--- config.mk ---
export PLATFORM = ihp-sg13g2
export DESIGN_NAME = yuv_scaler_src_arb
export DESIGN_NICKNAME = d
export VERILOG_FILES = /design/src/rtl/yuv_scaler_pkg.sv /design/src/rtl/yuv_frame_tracker.sv /design/src/rtl/yuv_scaler_src_arb.sv
export SDC_FILE = /design/constraint.sdc
export NUM_CORES = 1
export LEC_CHECK = 0
export BUFFER_PORTS_ARGS = -buffer_cell sg13g2_buf_2
export CAP_MARGIN = 15
export CORE_MARGIN = 25
export CORE_UTILIZATION = 51
export DETAILED_ROUTE_END_ITERATION = 8
export GPL_TIMING_DRIVEN = 1
export PLACE_DENSITY = 0.87
export SYNTH_ARGS = -nofsm -noshare
export SYNTH_HDL_FRONTEND = slang
export SYNTH_HIERARCHICAL = 1
export SYNTH_SLANG_ARGS = --single-unit
--- constraint.sdc ---
create_clock -name clk_in -period 2.1 [get_ports clk_in]
set_input_delay 0.525 -clock clk_in [delete_from_list [all_inputs] [get_ports clk_in]]
set_output_delay 0.525 -clock clk_in [all_outputs]
set_load 0.01 [all_outputs]
--- src/rtl/yuv_scaler_pkg.sv ---
// Shared definitions for the YUV scaler source arbiter: FSM/grant encodings,
// default stream geometry and the round-robin pick helper.
package yuv_scaler_pkg;

  localparam int DEFAULT_DATA_WIDTH      = 24;
  localparam int DEFAULT_LINES_PER_FRAME = 1080;

  // Grant one-hot constants (bit0 = s0, bit1 = s1)
  localparam logic [1:0] GNT_NONE = 2'b00;
  localparam logic [1:0] GNT_S0   = 2'b01;
  localparam logic [1:0] GNT_S1   = 2'b10;

  // FSM states share the grant encoding so the state register drives grant directly
  localparam logic [1:0] ST_IDLE = GNT_NONE;
  localparam logic [1:0] ST_GNT0 = GNT_S0;
  localparam logic [1:0] ST_GNT1 = GNT_S1;

  // Source identifiers used for last_served
  localparam logic SRC_S0 = 1'b0;
  localparam logic SRC_S1 = 1'b1;

  // Pick the next grant state from the two SOF requests; ties go to the
  // source that was not served last.
  function automatic logic [1:0] rr_pick(input logic req0, input logic req1,
                                         input logic last_served);
    if (req0 && req1) return (last_served == SRC_S1) ? ST_GNT0 : ST_GNT1;
    if (req0) return ST_GNT0;
    if (req1) return ST_GNT1;
    return ST_IDLE;
  endfunction

endpackage

--- src/rtl/yuv_frame_tracker.sv ---
// Line/frame counting and mid-frame SOF detection for the granted source.
// Reports frame completion to the arbiter FSM and keeps per-source frame counts.
module yuv_frame_tracker
  import yuv_scaler_pkg::*;
#(
  parameter int LINES_PER_FRAME = DEFAULT_LINES_PER_FRAME
) (
  input  logic        clk_in,
  input  logic        reset,
  input  logic        active,
  input  logic        src_sel,
  input  logic        xfer,
  input  logic        beat_user,
  input  logic        beat_last,
  output logic        frame_done,
  output logic [15:0] frm_cnt0,
  output logic [15:0] frm_cnt1,
  output logic        sof_err
);

  localparam int LCW = (LINES_PER_FRAME > 1) ? $clog2(LINES_PER_FRAME) : 1;
  localparam logic [LCW-1:0] LAST_LINE = LCW'(LINES_PER_FRAME - 1);

  logic [LCW-1:0] line_cnt_q, line_cnt_d;
  logic           first_q, first_d;
  logic [15:0]    frm_cnt0_q, frm_cnt0_d;
  logic [15:0]    frm_cnt1_q, frm_cnt1_d;
  logic           sof_err_q, sof_err_d;
  logic           restart;
  logic [LCW-1:0] cur_line;

  // A tuser beat after the first beat of a grant restarts the frame count at line 0
  always_comb begin
    restart    = xfer & beat_user & ~first_q;
    cur_line   = restart ? '0 : line_cnt_q;
    frame_done = xfer & beat_last & (cur_line == LAST_LINE);

    line_cnt_d = line_cnt_q;
    first_d    = first_q;
    frm_cnt0_d = frm_cnt0_q;
    frm_cnt1_d = frm_cnt1_q;
    sof_err_d  = sof_err_q;

    if (!active) begin
      first_d = 1'b1;
    end else if (xfer) begin
      first_d = 1'b0;
    end

    if (restart) begin
      sof_err_d  = 1'b1;
      line_cnt_d = '0;
    end

    if (xfer && beat_last) begin
      line_cnt_d = frame_done ? '0 : (cur_line + LCW'(1));
    end

    if (frame_done) begin
      if (src_sel == SRC_S1) frm_cnt1_d = frm_cnt1_q + 16'd1;
      else                   frm_cnt0_d = frm_cnt0_q + 16'd1;
    end
  end

  // Counter and sticky-flag registers; reset abandons any partial frame
  always_ff @(posedge clk_in) begin
    if (reset) begin
      line_cnt_q <= '0;
      first_q    <= 1'b1;
      frm_cnt0_q <= 16'd0;
      frm_cnt1_q <= 16'd0;
      sof_err_q  <= 1'b0;
    end else begin
      line_cnt_q <= line_cnt_d;
      first_q    <= first_d;
      frm_cnt0_q <= frm_cnt0_d;
      frm_cnt1_q <= frm_cnt1_d;
      sof_err_q  <= sof_err_d;
    end
  end

  assign frm_cnt0 = frm_cnt0_q;
  assign frm_cnt1 = frm_cnt1_q;
  assign sof_err  = sof_err_q;

endmodule

--- src/rtl/yuv_scaler_src_arb.sv ---
// Frame-granular round-robin arbiter sharing one YUV 2x scaler between two
// AXI-stream sources. Optional macro YUV_ARB_DROP_UNALIGNED_EN makes IDLE
// accept and discard non-SOF beats instead of stalling the source.
module yuv_scaler_src_arb
  import yuv_scaler_pkg::*;
#(
  parameter int DATA_WIDTH      = DEFAULT_DATA_WIDTH,
  parameter int LINES_PER_FRAME = DEFAULT_LINES_PER_FRAME
) (
  input  logic                  clk_in,
  input  logic                  reset,
  input  logic [DATA_WIDTH-1:0] s0_tdata,
  input  logic                  s0_tvalid,
  input  logic                  s0_tuser,
  input  logic                  s0_tlast,
  output logic                  s0_treadsy,
  input  logic [DATA_WIDTH-1:0] s1_tdata,
  input  logic                  s1_tvalid,
  input  logic                  s1_tuser,
  input  logic                  s1_tlast,
  output logic                  s1_treadsy,
  output logic [DATA_WIDTH-1:0] m_tdata,
  output logic                  m_tvalid,
  output logic                  m_tuser,
  output logic                  m_tlast,
  input  logic                  m_treadsy,
  output logic [1:0]            grant,
  output logic [15:0]           frm_cnt0,
  output logic [15:0]           frm_cnt1,
  output logic                  sof_err
);

  logic [1:0] state_q, state_d;
  logic       last_served_q, last_served_d;
  logic       req0, req1;
  logic       xfer;
  logic       frame_done;

  assign req0 = s0_tvalid & s0_tuser;
  assign req1 = s1_tvalid & s1_tuser;

  // Zero-latency stream mux toward the scaler, with ready routed back to the granted source
  always_comb begin
    m_tdata    = '0;
    m_tvalid   = 1'b0;
    m_tuser    = 1'b0;
    m_tlast    = 1'b0;
    s0_treadsy = 1'b0;
    s1_treadsy = 1'b0;
    case (state_q)
      ST_GNT0: begin
        m_tdata    = s0_tdata;
        m_tvalid   = s0_tvalid;
        m_tuser    = s0_tuser;
        m_tlast    = s0_tlast;
        s0_treadsy = m_treadsy;
      end
      ST_GNT1: begin
        m_tdata    = s1_tdata;
        m_tvalid   = s1_tvalid;
        m_tuser    = s1_tuser;
        m_tlast    = s1_tlast;
        s1_treadsy = m_treadsy;
      end
      default: begin
`ifdef YUV_ARB_DROP_UNALIGNED_EN
        s0_treadsy = s0_tvalid & ~s0_tuser;
        s1_treadsy = s1_tvalid & ~s1_tuser;
`else
        s0_treadsy = 1'b0;
        s1_treadsy = 1'b0;
`endif
      end
    endcase
    if (reset) begin
      m_tvalid   = 1'b0;
      s0_treadsy = 1'b0;
      s1_treadsy = 1'b0;
    end
  end

  assign xfer = m_tvalid & m_treadsy;

  // Arbitration FSM: grant on SOF request, release when the tracker reports frame end
  always_comb begin
    state_d       = state_q;
    last_served_d = last_served_q;
    case (state_q)
      ST_GNT0: begin
        if (frame_done) begin
          state_d       = ST_IDLE;
          last_served_d = SRC_S0;
        end
      end
      ST_GNT1: begin
        if (frame_done) begin
          state_d       = ST_IDLE;
          last_served_d = SRC_S1;
        end
      end
      default: begin
        state_d = rr_pick(req0, req1, last_served_q);
      end
    endcase
  end

  // State and round-robin history registers
  always_ff @(posedge clk_in) begin
    if (reset) begin
      state_q       <= ST_IDLE;
      last_served_q <= SRC_S1;
    end else begin
      state_q       <= state_d;
      last_served_q <= last_served_d;
    end
  end

  assign grant = state_q;

  yuv_frame_tracker #(
    .LINES_PER_FRAME(LINES_PER_FRAME)
  ) u_tracker (
    .clk_in    (clk_in),
    .reset     (reset),
    .active    (state_q != ST_IDLE),
    .src_sel   (state_q == ST_GNT1),
    .xfer      (xfer),
    .beat_user (m_tuser),
    .beat_last (m_tlast),
    .frame_done(frame_done),
    .frm_cnt0  (frm_cnt0),
    .frm_cnt1  (frm_cnt1),
    .sof_err   (sof_err)
  );

endmodule
==> PnR_summary.wiki, run 1 <==
{| class="wikitable"
! Metric !! Value
|-
| First-pass GRT wire length || 20020 um
|-
| Fillers || 496
|-
| Chip Height || 152.3 um
|-
| Count of nets left with antenna violations after detail routing || 0
|-
| Worst-case setup margin in the final layout || 168.3 ps
|-
| Worst stage delay on the critical path || 210 ps
|-
| Power per cell area || 259.6 nW/um^2
|-
| Post-CTS setup buffers || 0
|-
| GP Congestion || 0.6207
|-
| Unrepaired setup endpoints after global routing || false
|-
| Worst Path Arrival || 1410 ps
|-
| Leading post-synthesis cells by instance count || sg13g2_dfrbpq_1, sg13g2_inv_1, sg13g2_a22oi_1
|-
| Number of maximum-capacitance violations || 0
|-
| Number of clock sinks seen by CTS || 48
|-
| Worst slack at placement || 148.1 ps
|-
| Worst Reg2Reg Path Length in Cells || 9
|-
| Clock tree from TritonCTS || done
|-
| Total vias in the final route || 3085
|-
| Overall die area || 23200 um^2
|-
| Sequential element share of the synthesized area || 44.06%
|-
| Synthesized instance count || 349
|-
| Routed length per instance || 24.41 um
|-
| Minimum setup slack among reg-to-reg paths || 310 ps
|-
| Type of the worst setup path || reg -> out
|-
| Required time at the endpoint of the critical path || 1570 ps
|-
| Tapcells || 0
|-
| Leakage || 0.2305 uW
|-
| Number of slew-limit violations in the final report || 0
|-
| Yosys top cell by area || sg13g2_dfrbpq_1
|-
| Number of I/O port buffers || 120
|-
| Total count of hold-check failures in the final report || 0
|-
| Clock period minus worst slack || 1932 ps
|-
| Most used cell along the critical path || sg13g2_buf_1
|-
| Fraction of final layout cells sized beyond drive strength 1 || 25.56%
|-
| GR Util All Layers || 7.438%
|-
| Critical path, cell by cell || nor2b_2 > buf_1 > buf_1 > buf_1 > a22oi_1 > inv_1 > buf_2
|-
| Area share of the leading cell type in the synthesized netlist || 44.06%
|-
| Critical Path Start Type || register
|-
| CTS hold repair buffers || 0
|-
| Via count of the first global-routing pass || 2966
|-
| Half-perimeter wire length of the detailed placement result || 10970 um
|-
| Worst min-delay path endpoint || u_tracker/sof_err
|-
| Effective utilization at floorplan || 53.37%
|-
| Critical-path maximum fanout || 8
|-
| Number of antenna violations at the first check in global routing || 0
|-
| Quantity of gates resized following cts || 0
|-
| Flip-flop cell with the highest count after synthesis || sg13g2_dfrbpq_1
|-
| Synth-to-layout area growth || 28.45%
|-
| Overall routed net length || 13080 um
|-
| Standard-cell rows || 26
|-
| Peak clock frequency supported by timing || 517.7 MHz
|-
| Number of detailed-routing iterations run before antenna repair || 5
|-
| Count of state elements after synthesis || 48
|-
| Clock buffers created by TritonCTS || 9
|-
| Post-route standard cell area excluding fillers || 6857 um^2
|-
| Least-Margin Pin Slew || 389.2 ps
|-
| Buffer and inverter count on the worst path || 5
|-
| Post-synthesis instance area || 5338 um^2
|-
| Drt via density || 5.756
|-
| Clock Latency Late Sink || 230 ps
|-
| Number of nets in the layout || 595
|-
| DRC violation total after the first TritonRoute iteration || 187
|-
| Horiz. Die Dim || 152.3 um
|-
| Clk Tree Root Cell || sg13g2_buf_4
|-
| Max stage delay cell, worst path || sg13g2_dfrbpq_1
|-
| Hold Path Origin || u_tracker/sof_err
|-
| H-Tree Depth || 3
|-
| Library cell with the highest instance count after synthesis || sg13g2_dfrbpq_1
|-
| Clock slew at the register clock pins of the worst setup and hold paths || 40 ps
|-
| Area post-placement || 6726 um^2
|-
| Final sum of negative setup slack || 0 ps
|-
| Outcome || complete, no violations
|-
| Hold path cells || 2
|-
| Hold/Removal Path Class || reg -> reg
|-
| Diodes inserted || 0
|-
| Worst slew margin || 84.48%
|-
| Post-route clock period utilization || 91.98%
|-
| R2R Path Start || grant[0]
|-
| Syn Area/Cell || 15.30 um^2
|-
| Distinct cells, synth || 33
|-
| Dominant delay contributor by cell family on the critical path || buffers and inverters
|-
| Synth warn || 4
|-
| Maximum clock skew at final layout || 2.596 ps
|-
| CP endpoint kind || output port
|-
| Reg-to-Reg End || u_tracker/frm_cnt0[10]
|-
| Maximum vdd drop || 2.838 mV
|-
| Final setup violation count || 0
|-
| Maximum root-to-sink buffer count || 2
|-
| Most area-consuming cells after synthesis || sg13g2_dfrbpq_1, sg13g2_a22oi_1, sg13g2_inv_1, sg13g2_a21oi_1, sg13g2_o21ai_1
|-
| Largest net degree at the start of global routing || 9
|-
| Global route overflow || 0
|-
| Final Core Density || 68.56%
|-
| Area of the core || 10000 um^2
|-
| DRC errors left || 0
|-
| I/O pin count || 121
|-
| Number of max-fanout violations in the final report || 0
|}
power by group:
group | internal [uW] | switching, uW | total (uW)
clock network | 158 | 192 | 349
logic | 85.4 | 110 | 196
registers | 1230 | 2.57 | 1230
total | 1480 | 304 | 1780
worst reg2reg max path, stage delays in order, from the launching register on:
cell,delay (ps)
sg13g2_dfrbpq_1,220
sg13g2_nor2b_2,170
sg13g2_a22oi_1,110
sg13g2_nor3_2,110
sg13g2_nand4_1,220
sg13g2_nor2_2,140
sg13g2_buf_1,180
sg13g2_nand3_1,240
sg13g2_or3_1,190
sg13g2_a21oi_1,90
cell usage in the layout, fill, tap and decap left out, types with 4 or more instances in the layout:
master,n
sg13g2_or3_1,16
sg13g2_buf_2,120
sg13g2_and2_1,4
sg13g2_or2_1,6
sg13g2_nand2_1,16
sg13g2_buf_4,9
sg13g2_and4_1,4
sg13g2_o21ai_1,23
sg13g2_nor4_1,6
sg13g2_xnor2_1,8
sg13g2_buf_1,26
sg13g2_nor2_1,21
sg13g2_nor3_1,9
sg13g2_nand4_1,19
sg13g2_nand2b_1,4
sg13g2_nand3_1,18
sg13g2_a21oi_1,25
sg13g2_dfrbpq_1,48
sg13g2_tiehi,48
sg13g2_xor2_1,12
sg13g2_inv_1,43
sg13g2_nand3b_1,7
sg13g2_a22oi_1,28
cell type report:
class | count | area (um^2) | share of cell area (%)
multi-input cells | 242 | 2515 | 36.68
inverters | 43 | 234.1 | 3.414
tie cells | 48 | 348.4 | 5.081
flip-flops and latches | 48 | 2351 | 34.29
repair buffers | 146 | 1277 | 18.63
clock buffers | 9 | 130.6 | 1.905
worst max-delay path by stage:
stage                             end  cells after the start      start
6_report                  m_tdata[19]                      7   grant[1]
5_1_grt                   m_tdata[19]                      7   grant[1]
4_1_cts                   m_tdata[19]                      7   grant[1]
3_5_place_dp   u_tracker/frm_cnt1[12]                      9  s1_tvalid
3_3_place_gp   u_tracker/frm_cnt1[15]                      9  s1_tvalid
2_1_floorplan           last_served_q                     10  s1_tvalid
cell families (layout without fill, tap and decap cells):
logic type / count (synthesis) / after routing / share of synthesized area, %
multiplexers: 1 / 1 / 0.3400
AO/OA/AOI/OAI: 78 / 78 / 14.39
AND/OR/NAND/NOR: 143 / 143 / 26.93
flip-flops: 48 / 48 / 44.06
XOR/XNOR: 20 / 20 / 5.440
buffers and inverters: 57 / 198 / 8.567
other: 2 / 48 / 0.2720
through the flow:
step                      hold slack, ps  power, uW  instances
final                              318.0       1780        536
after global routing               339.2       1847        536
after CTS                          317.6       1789        536
after detailed placement           297.0       1445        527
after global placement             287.4       1438        527
after floorplan                    293.0       1365        395
layer usage:
metal   global-route usage (%)  vias up  wire length (um)  share of wire, %
Metal1                       -     1597                 -                 -
Metal2                   20.28     1366              7105                54
Metal3                   10.53      122              5271                40
Metal4                 0.07689        0               706               5.4
Metal5                       0        -                 0                 0
sequential cells by signal, indices dropped and copies added (netlist names):
name                  flops
u_tracker/first_q         1
u_tracker/frm_cnt0       16
grant                     2
last_served_q             1
u_tracker/line_cnt_q     11
u_tracker/frm_cnt1       16
u_tracker/sof_err         1
(Power assumes the default switching activity.)
==> run 2: changes to the inputs <==
--- a/config.mk
+++ b/config.mk
@@ -13,4 +13,5 @@
 export GPL_TIMING_DRIVEN = 1
 export PLACE_DENSITY = 0.87
+export SLEW_MARGIN = 20
 export SYNTH_ARGS = -nofsm -noshare
 export SYNTH_HDL_FRONTEND = slang
==> constraint.sdc (replaced) <==
create_clock -name clk_in -period 2.1 [get_ports clk_in]
set_input_delay 0.105 -clock clk_in [delete_from_list [all_inputs] [get_ports clk_in]]
set_output_delay 0.105 -clock clk_in [all_outputs]
set_load 0.01 [all_outputs]
==> run 2 against run 1 <==
Compared with the run above: non-clock buffer count shrank 3; die area stayed put; utilization fell by 0.15 points; wire length is 1.2% lower; sequential share of layout area up 0.073 points; critical endpoint is now u_tracker/frm_cnt0[9]; largest cell class unchanged.
==> PnR_summary.wiki, run 2 (synthesis gave the netlist of run 1 again) <==
{| class="wikitable"
! Metric !! Value
|-
| Number of I/O port buffers || 120 (unchanged)
|-
| Effective utilization at floorplan || 53.37% (unchanged)
|-
| DRC errors left || 0 (unchanged)
|-
| Chip Height || 152.3 um (unchanged)
|-
| Horiz. Die Dim || 152.3 um (unchanged)
|-
| R2R Path Start || grant[1]
|-
| Worst slack at placement || 248.1 ps (+100.0 ps)
|-
| I/O pin count || 121 (unchanged)
|-
| Final cell count without fillers || 533 (-0.56%)
|-
| Number of slew-limit violations in the final report || 0 (unchanged)
|-
| Final sum of negative setup slack || 0 ps (unchanged)
|-
| First-pass GRT wire length || 19700 um (-1.6%)
|-
| Worst-case setup margin in the final layout || 219.7 ps (+51.34 ps)
|-
| Number of clock sinks seen by CTS || 48 (unchanged)
|-
| Commonest non-fill, non-tap cells in the layout || sg13g2_buf_2, sg13g2_dfrbpq_1, sg13g2_tiehi, sg13g2_inv_1, sg13g2_a22oi_1
|-
| First element of the critical path || grant[1]
|-
| Post-CTS setup buffers || 0 (unchanged)
|-
| Half-perimeter wire length of the detailed placement result || 10810 um (-1.4%)
|-
| Total vias in the final route || 3080 (-0.16%)
|-
| Dominant delay contributor by cell family on the critical path || simple AND/OR/NAND/NOR gates
|-
| Clock slew at the register clock pins of the worst setup and hold paths || 50 ps (about the same)
|-
| Number of detailed-routing iterations run before antenna repair || 4 (-1)
|-
| Peak clock frequency supported by timing || 531.8 MHz (+2.7%)
|-
| Hold Path Origin || reset
|-
| CP endpoint kind || register
|-
| Global route overflow || 0 (unchanged)
|-
| Required time at the endpoint of the critical path || 2210 ps (+640 ps)
|-
| Fraction of final layout cells sized beyond drive strength 1 || 25.89% (+0.33 points)
|-
| Final setup violation count || 0 (unchanged)
|-
| Worst Path Arrival || 1990 ps (+580 ps)
|-
| Worst stage delay on the critical path || 240 ps (+30 ps)
|-
| Clock Latency Late Sink || 230 ps (about the same)
|-
| Standard-cell rows || 26 (unchanged)
|-
| Critical-path maximum fanout || 7 (-1)
|-
| Max stage delay cell, worst path || sg13g2_nand4_1
|-
| DRC violation total after the first TritonRoute iteration || 235 (+26%)
|-
| Critical Path Start Type || register
|-
| Least-Margin Pin Slew || 389.4 ps (+0.2351 ps)
|-
| Total count of hold-check failures in the final report || 0 (unchanged)
|-
| Buffer and inverter count on the worst path || 1 (-4)
|-
| Tapcells || 0 (unchanged)
|-
| H-Tree Depth || 3 (unchanged)
|-
| Clock buffers created by TritonCTS || 9 (unchanged)
|-
| Unrepaired setup endpoints after global routing || false
|-
| Area post-placement || 6704 um^2 (-0.32%)
|-
| Clock tree from TritonCTS || done
|-
| Outcome || complete, no violations
|-
| Number of nets in the layout || 592 (-0.50%)
|-
| Post-route clock period utilization || 89.54% (-2.4 points)
|-
| Number of antenna violations at the first check in global routing || 0 (unchanged)
|-
| Maximum root-to-sink buffer count || 2 (unchanged)
|-
| Drt via density || 5.779 (+0.40%)
|-
| Maximum clock skew at final layout || 6.560 ps (+3.964 ps)
|-
| Area of the core || 10000 um^2 (unchanged)
|-
| Number of maximum-capacitance violations || 0 (unchanged)
|-
| Number of max-fanout violations in the final report || 0 (unchanged)
|-
| Clk Tree Root Cell || sg13g2_buf_4
|-
| Most frequent standard cell in the layout excluding fill and tap cells || sg13g2_buf_2
|-
| Overall die area || 23200 um^2 (unchanged)
|-
| Leakage || 0.2298 uW (-0.29%)
|-
| Via count of the first global-routing pass || 2913 (-1.8%)
|-
| Critical path, cell by cell || nor2b_2 > a22oi_1 > nor3_2 > nand4_1 > nor2_2 > buf_1 > nand3_1 > or3_1 > a21oi_1
|-
| Post-route standard cell area excluding fillers || 6842 um^2 (-0.21%)
|-
| Maximum vdd drop || 2.301 mV (-19%)
|-
| Worst slew margin || 84.47% (about the same)
|-
| Diodes inserted || 0 (unchanged)
|-
| GP Congestion || 0.6276 (+1.1%)
|-
| GR Util All Layers || 7.350% (-0.088 points)
|-
| Routed length per instance || 24.25 um (-0.64%)
|-
| Synth-to-layout area growth || 28.18%
|-
| Hold/Removal Path Class || in -> reg
|-
| Count of nets left with antenna violations after detail routing || 0 (unchanged)
|-
| Type of the worst setup path || reg -> reg
|-
| Total power consumption of the routed design || 1781 uW (about the same)
|-
| Power per cell area || 260.3 nW/um^2 (+0.27%)
|-
| Overall routed net length || 12930 um (-1.2%)
|-
| Clock period minus worst slack || 1880 ps (-51.34 ps)
|-
| Number of instances in the placed design || 524 (-0.57%)
|-
| Largest net degree at the start of global routing || 9 (unchanged)
|}
-- run 2: cell types whose count changed in the layout (fill, tap and decap cells not counted) --
cell / change
sg13g2_nor3_2: +1
sg13g2_nor3_1: -1
sg13g2_buf_1: -3
-- run 2: stage by stage --
step           utilization, %  hold WS, ps
2_1_floorplan               -        160.8
3_3_place_gp            67.04        281.5
3_5_place_dp            67.04        289.6
4_1_cts                 68.34        40.36
5_1_grt                 68.41        46.62
6_report                68.41        49.21
-- run 2: final timing paths --
path	cells after the start	slack, ps	endpoint
hold / removal	2	50	grant[1]
hold reg to reg	2	290	u_tracker/sof_err
setup reg to reg	9	220	u_tracker/frm_cnt0[9]
setup / recovery	9	220	u_tracker/frm_cnt0[9]
-- run 2: per-layer routing --
| metal | wire length [um] | global-route usage (%) | up-vias |
|---|---|---|---|
| Metal5 | 0 | 0 | - |
| Metal4 | 401 | 0.1538 | 0 |
| Metal1 | - | - | 1593 |
| Metal3 | 5200 | 10.41 | 100 |
| Metal2 | 7324 | 19.95 | 1387 |
-- run 2: layout make-up --
class / count / area, um^2
fillers: 503 / 3159
multi-input cells: 242 / 2522
flip-flops and latches: 48 / 2351
repair buffers: 143 / 1256
tie cells: 48 / 348.4
inverters: 43 / 234.1
clock buffers: 9 / 130.6
-- run 2: where the power goes --
part | switching (uW) | total, uW | internal, uW
registers | 2.81 | 1230 | 1230
clock network | 195 | 353 | 158
logic | 108 | 193 | 85.0
-- run 2: timing repair --
item,CTS,global route
hold buffers,0,0
resized for setup,0,1
endpoints found under the setup margin,0,1
==> run 3: changes to the inputs <==
Settings changed: PLACE_DENSITY 0.87 to 0.82.
==> run 3 against run 2 <==
Compared with the run above: sequential power barely moved; wire length fell by 1.1%; largest cell class unchanged; clock skew fell by 3.0 ps.
==> PnR_summary.wiki, run 3 (synthesis gave the netlist of run 1 again) <==
{| class="wikitable"
! Metric !! Value
|-
| Final setup violation count || 0 (unchanged)
|-
| Routed length per instance || 23.89 um (-1.5%)
|-
| Worst Reg2Reg Path Length in Cells || 8 (-1)
|-
| Required time at the endpoint of the critical path || 2190 ps (-20 ps)
|-
| Final Core Density || 68.63% (+0.22 points)
|-
| Power per cell area || 257.7 nW/um^2 (-0.99%)
|-
| Peak clock frequency supported by timing || 530.3 MHz (-0.28%)
|-
| Number of max-fanout violations in the final report || 0 (unchanged)
|-
| Minimum setup slack among reg-to-reg paths || 210 ps (about the same)
|-
| DRC errors left || 0 (unchanged)
|-
| Maximum clock skew at final layout || 3.605 ps (-2.956 ps)
|-
| Total count of hold-check failures in the final report || 0 (unchanged)
|-
| Post-route worst hold slack || 93.40 ps (+44.20 ps)
|-
| Largest net degree at the start of global routing || 9 (unchanged)
|-
| Diodes inserted || 0 (unchanged)
|-
| Via count of the first global-routing pass || 2935 (+0.76%)
|-
| Critical path, cell by cell || nor2b_2 > a22oi_1 > nor3_2 > nand3_1 > nor3_1 > nand4_1 > xor2_1 > nor3_1
|-
| DRC violation total after the first TritonRoute iteration || 300 (+28%)
|-
| Critical-path maximum fanout || 8 (+1)
|-
| Number of detailed-routing iterations run before antenna repair || 4 (unchanged)
|-
| GR Util All Layers || 7.443% (+0.093 points)
|-
| I/O pin count || 121 (unchanged)
|-
| Critical Path Start Type || register
|-
| Clock buffers created by TritonCTS || 9 (unchanged)
|-
| Quantity of gates resized following cts || 0 (unchanged)
|-
| Number of nets in the layout || 594 (+0.34%)
|-
| Clock Latency Late Sink || 230 ps (about the same)
|-
| Leakage || 0.2264 uW (-1.5%)
|-
| Reg-to-Reg End || u_tracker/line_cnt_q[10]
|-
| H-Tree Depth || 3 (unchanged)
|-
| Clock slew at the register clock pins of the worst setup and hold paths || 40 ps (about the same)
|-
| Drt via density || 5.593 (-3.2%)
|-
| Unrepaired setup endpoints after global routing || false
|-
| Clock tree from TritonCTS || done
|-
| Number of antenna violations at the first check in global routing || 0 (unchanged)
|-
| Max stage delay cell, worst path || sg13g2_nor3_1
|-
| Outcome || complete, no violations
|-
| Number of clock sinks seen by CTS || 48 (unchanged)
|-
| Worst Path Arrival || 1970 ps (-20 ps)
|-
| Hold/Removal Path Class || in -> reg
|-
| Least-Margin Pin Slew || 458.7 ps (+69.28 ps)
|-
| Worst stage delay on the critical path || 420 ps (+180 ps)
|-
| Final sum of negative setup slack || 0 ps (unchanged)
|-
| Number of slew-limit violations in the final report || 0 (unchanged)
|-
| First-pass GRT wire length || 19790 um (+0.44%)
|-
| Synth-to-layout area growth || 28.59%
|-
| Global route overflow || 0 (unchanged)
|-
| Hold Path Origin || s0_tuser
|-
| Worst slew margin || 81.71% (-2.8 points)
|-
| Horiz. Die Dim || 152.3 um (unchanged)
|-
| Area of the core || 10000 um^2 (unchanged)
|-
| Hold path cells || 3 (+1)
|-
| Most frequent standard cell in the layout excluding fill and tap cells || sg13g2_buf_2
|-
| Maximum root-to-sink buffer count || 2 (unchanged)
|-
| Most used cell along the critical path || sg13g2_nor3_1
|-
| Number of maximum-capacitance violations || 0 (unchanged)
|-
| GP Congestion || 0.5996 (-4.5%)
|-
| Count of nets left with antenna violations after detail routing || 0 (unchanged)
|-
| Number of I/O port buffers || 120 (unchanged)
|-
| Overall die area || 23200 um^2 (unchanged)
|-
| Overall routed net length || 12780 um (-1.1%)
|-
| Commonest non-fill, non-tap cells in the layout || sg13g2_buf_2, sg13g2_dfrbpq_1, sg13g2_tiehi, sg13g2_inv_1, sg13g2_a22oi_1
|-
| Half-perimeter wire length of the detailed placement result || 10810 um (about the same)
|-
| Clock period minus worst slack || 1886 ps (+5.299 ps)
|-
| Clk Tree Root Cell || sg13g2_buf_4
|-
| Worst min-delay path endpoint || grant[0]
|-
| CP endpoint kind || register
|-
| Post-route clock period utilization || 89.79% (+0.25 points)
|-
| Post-route standard cell area excluding fillers || 6864 um^2 (+0.32%)
|-
| Area post-placement || 6704 um^2 (unchanged)
|-
| Tapcells || 0 (unchanged)
|-
| Total vias in the final route || 2992 (-2.9%)
|-
| Effective utilization at floorplan || 53.37% (unchanged)
|-
| Post-CTS setup buffers || 0 (unchanged)
|-
| CTS hold repair buffers || 0 (unchanged)
|-
| Standard-cell rows || 26 (unchanged)
|-
| Chip Height || 152.3 um (unchanged)
|-
| Type of the worst setup path || reg -> reg
|-
| Final cell count without fillers || 535 (+0.38%)
|-
| R2R Path Start || grant[0]
|-
| Maximum vdd drop || 3.870 mV (+68%)
|-
| Number of instances in the placed design || 524 (unchanged)
|-
| Fraction of final layout cells sized beyond drive strength 1 || 25.98% (+0.090 points)
|}
[run 3: report_power, final]
part           internal (uW)  total (uW)  switching [uW]
Combinational           84.3         192             108
Sequential              1230        1230            2.20
Clock                    157         342             184
Total                   1470        1770             294
[run 3: final cells by class]
type	count	area, um^2
Timing Repair Buffer	145	1285
Multi-Input combinational cell	242	2515
Clock buffer	9	130.6
Tie cell	48	348.4
Inverter	43	234.1
Sequential cell	48	2351
Fill cell	510	3137
[run 3: stage by stage]
step | total power (uW) | setup WS [ps]
after floorplan | 1365 | 290.2
after global placement | 1437 | 238.2
after detailed placement | 1442 | 162.5
after CTS | 1781 | 142.5
after global routing | 1834 | 12.95
final | 1769 | 214.4
[run 3: worst max-delay path, delay by kind of cell (launching register included)]
kind / cells / cell delay [ps]
AOI/OAI and AO/OA: 1 / 130
xor gates and xnor gates: 1 / 130
DFF: 1 / 200
and+or+nand+nor: 6 / 1280
[run 3: worst max path at each step]
stage / startpoint / to / slack (ps) / depth (start not counted)
final: grant[0] / u_tracker/line_cnt_q[10] / 210 / 8
after global placement: grant[0] / u_tracker/frm_cnt1[10] / 240 / 9
after CTS: grant[0] / u_tracker/frm_cnt1[9] / 140 / 9
after floorplan: grant[1] / last_served_q / 290 / 12
after detailed placement: grant[0] / u_tracker/frm_cnt1[10] / 160 / 9
after global routing: grant[0] / last_served_q / 10 / 11
[run 3: metal layers]
| layer | wire [um] | track usage (%) | vias up |
|---|---|---|---|
| Metal5 | 0 | 0 | - |
| Metal2 | 7142 | 20.03 | 1295 |
| Metal4 | 404 | 0.1730 | 0 |
| Metal1 | - | - | 1598 |
| Metal3 | 5233 | 10.66 | 99 |
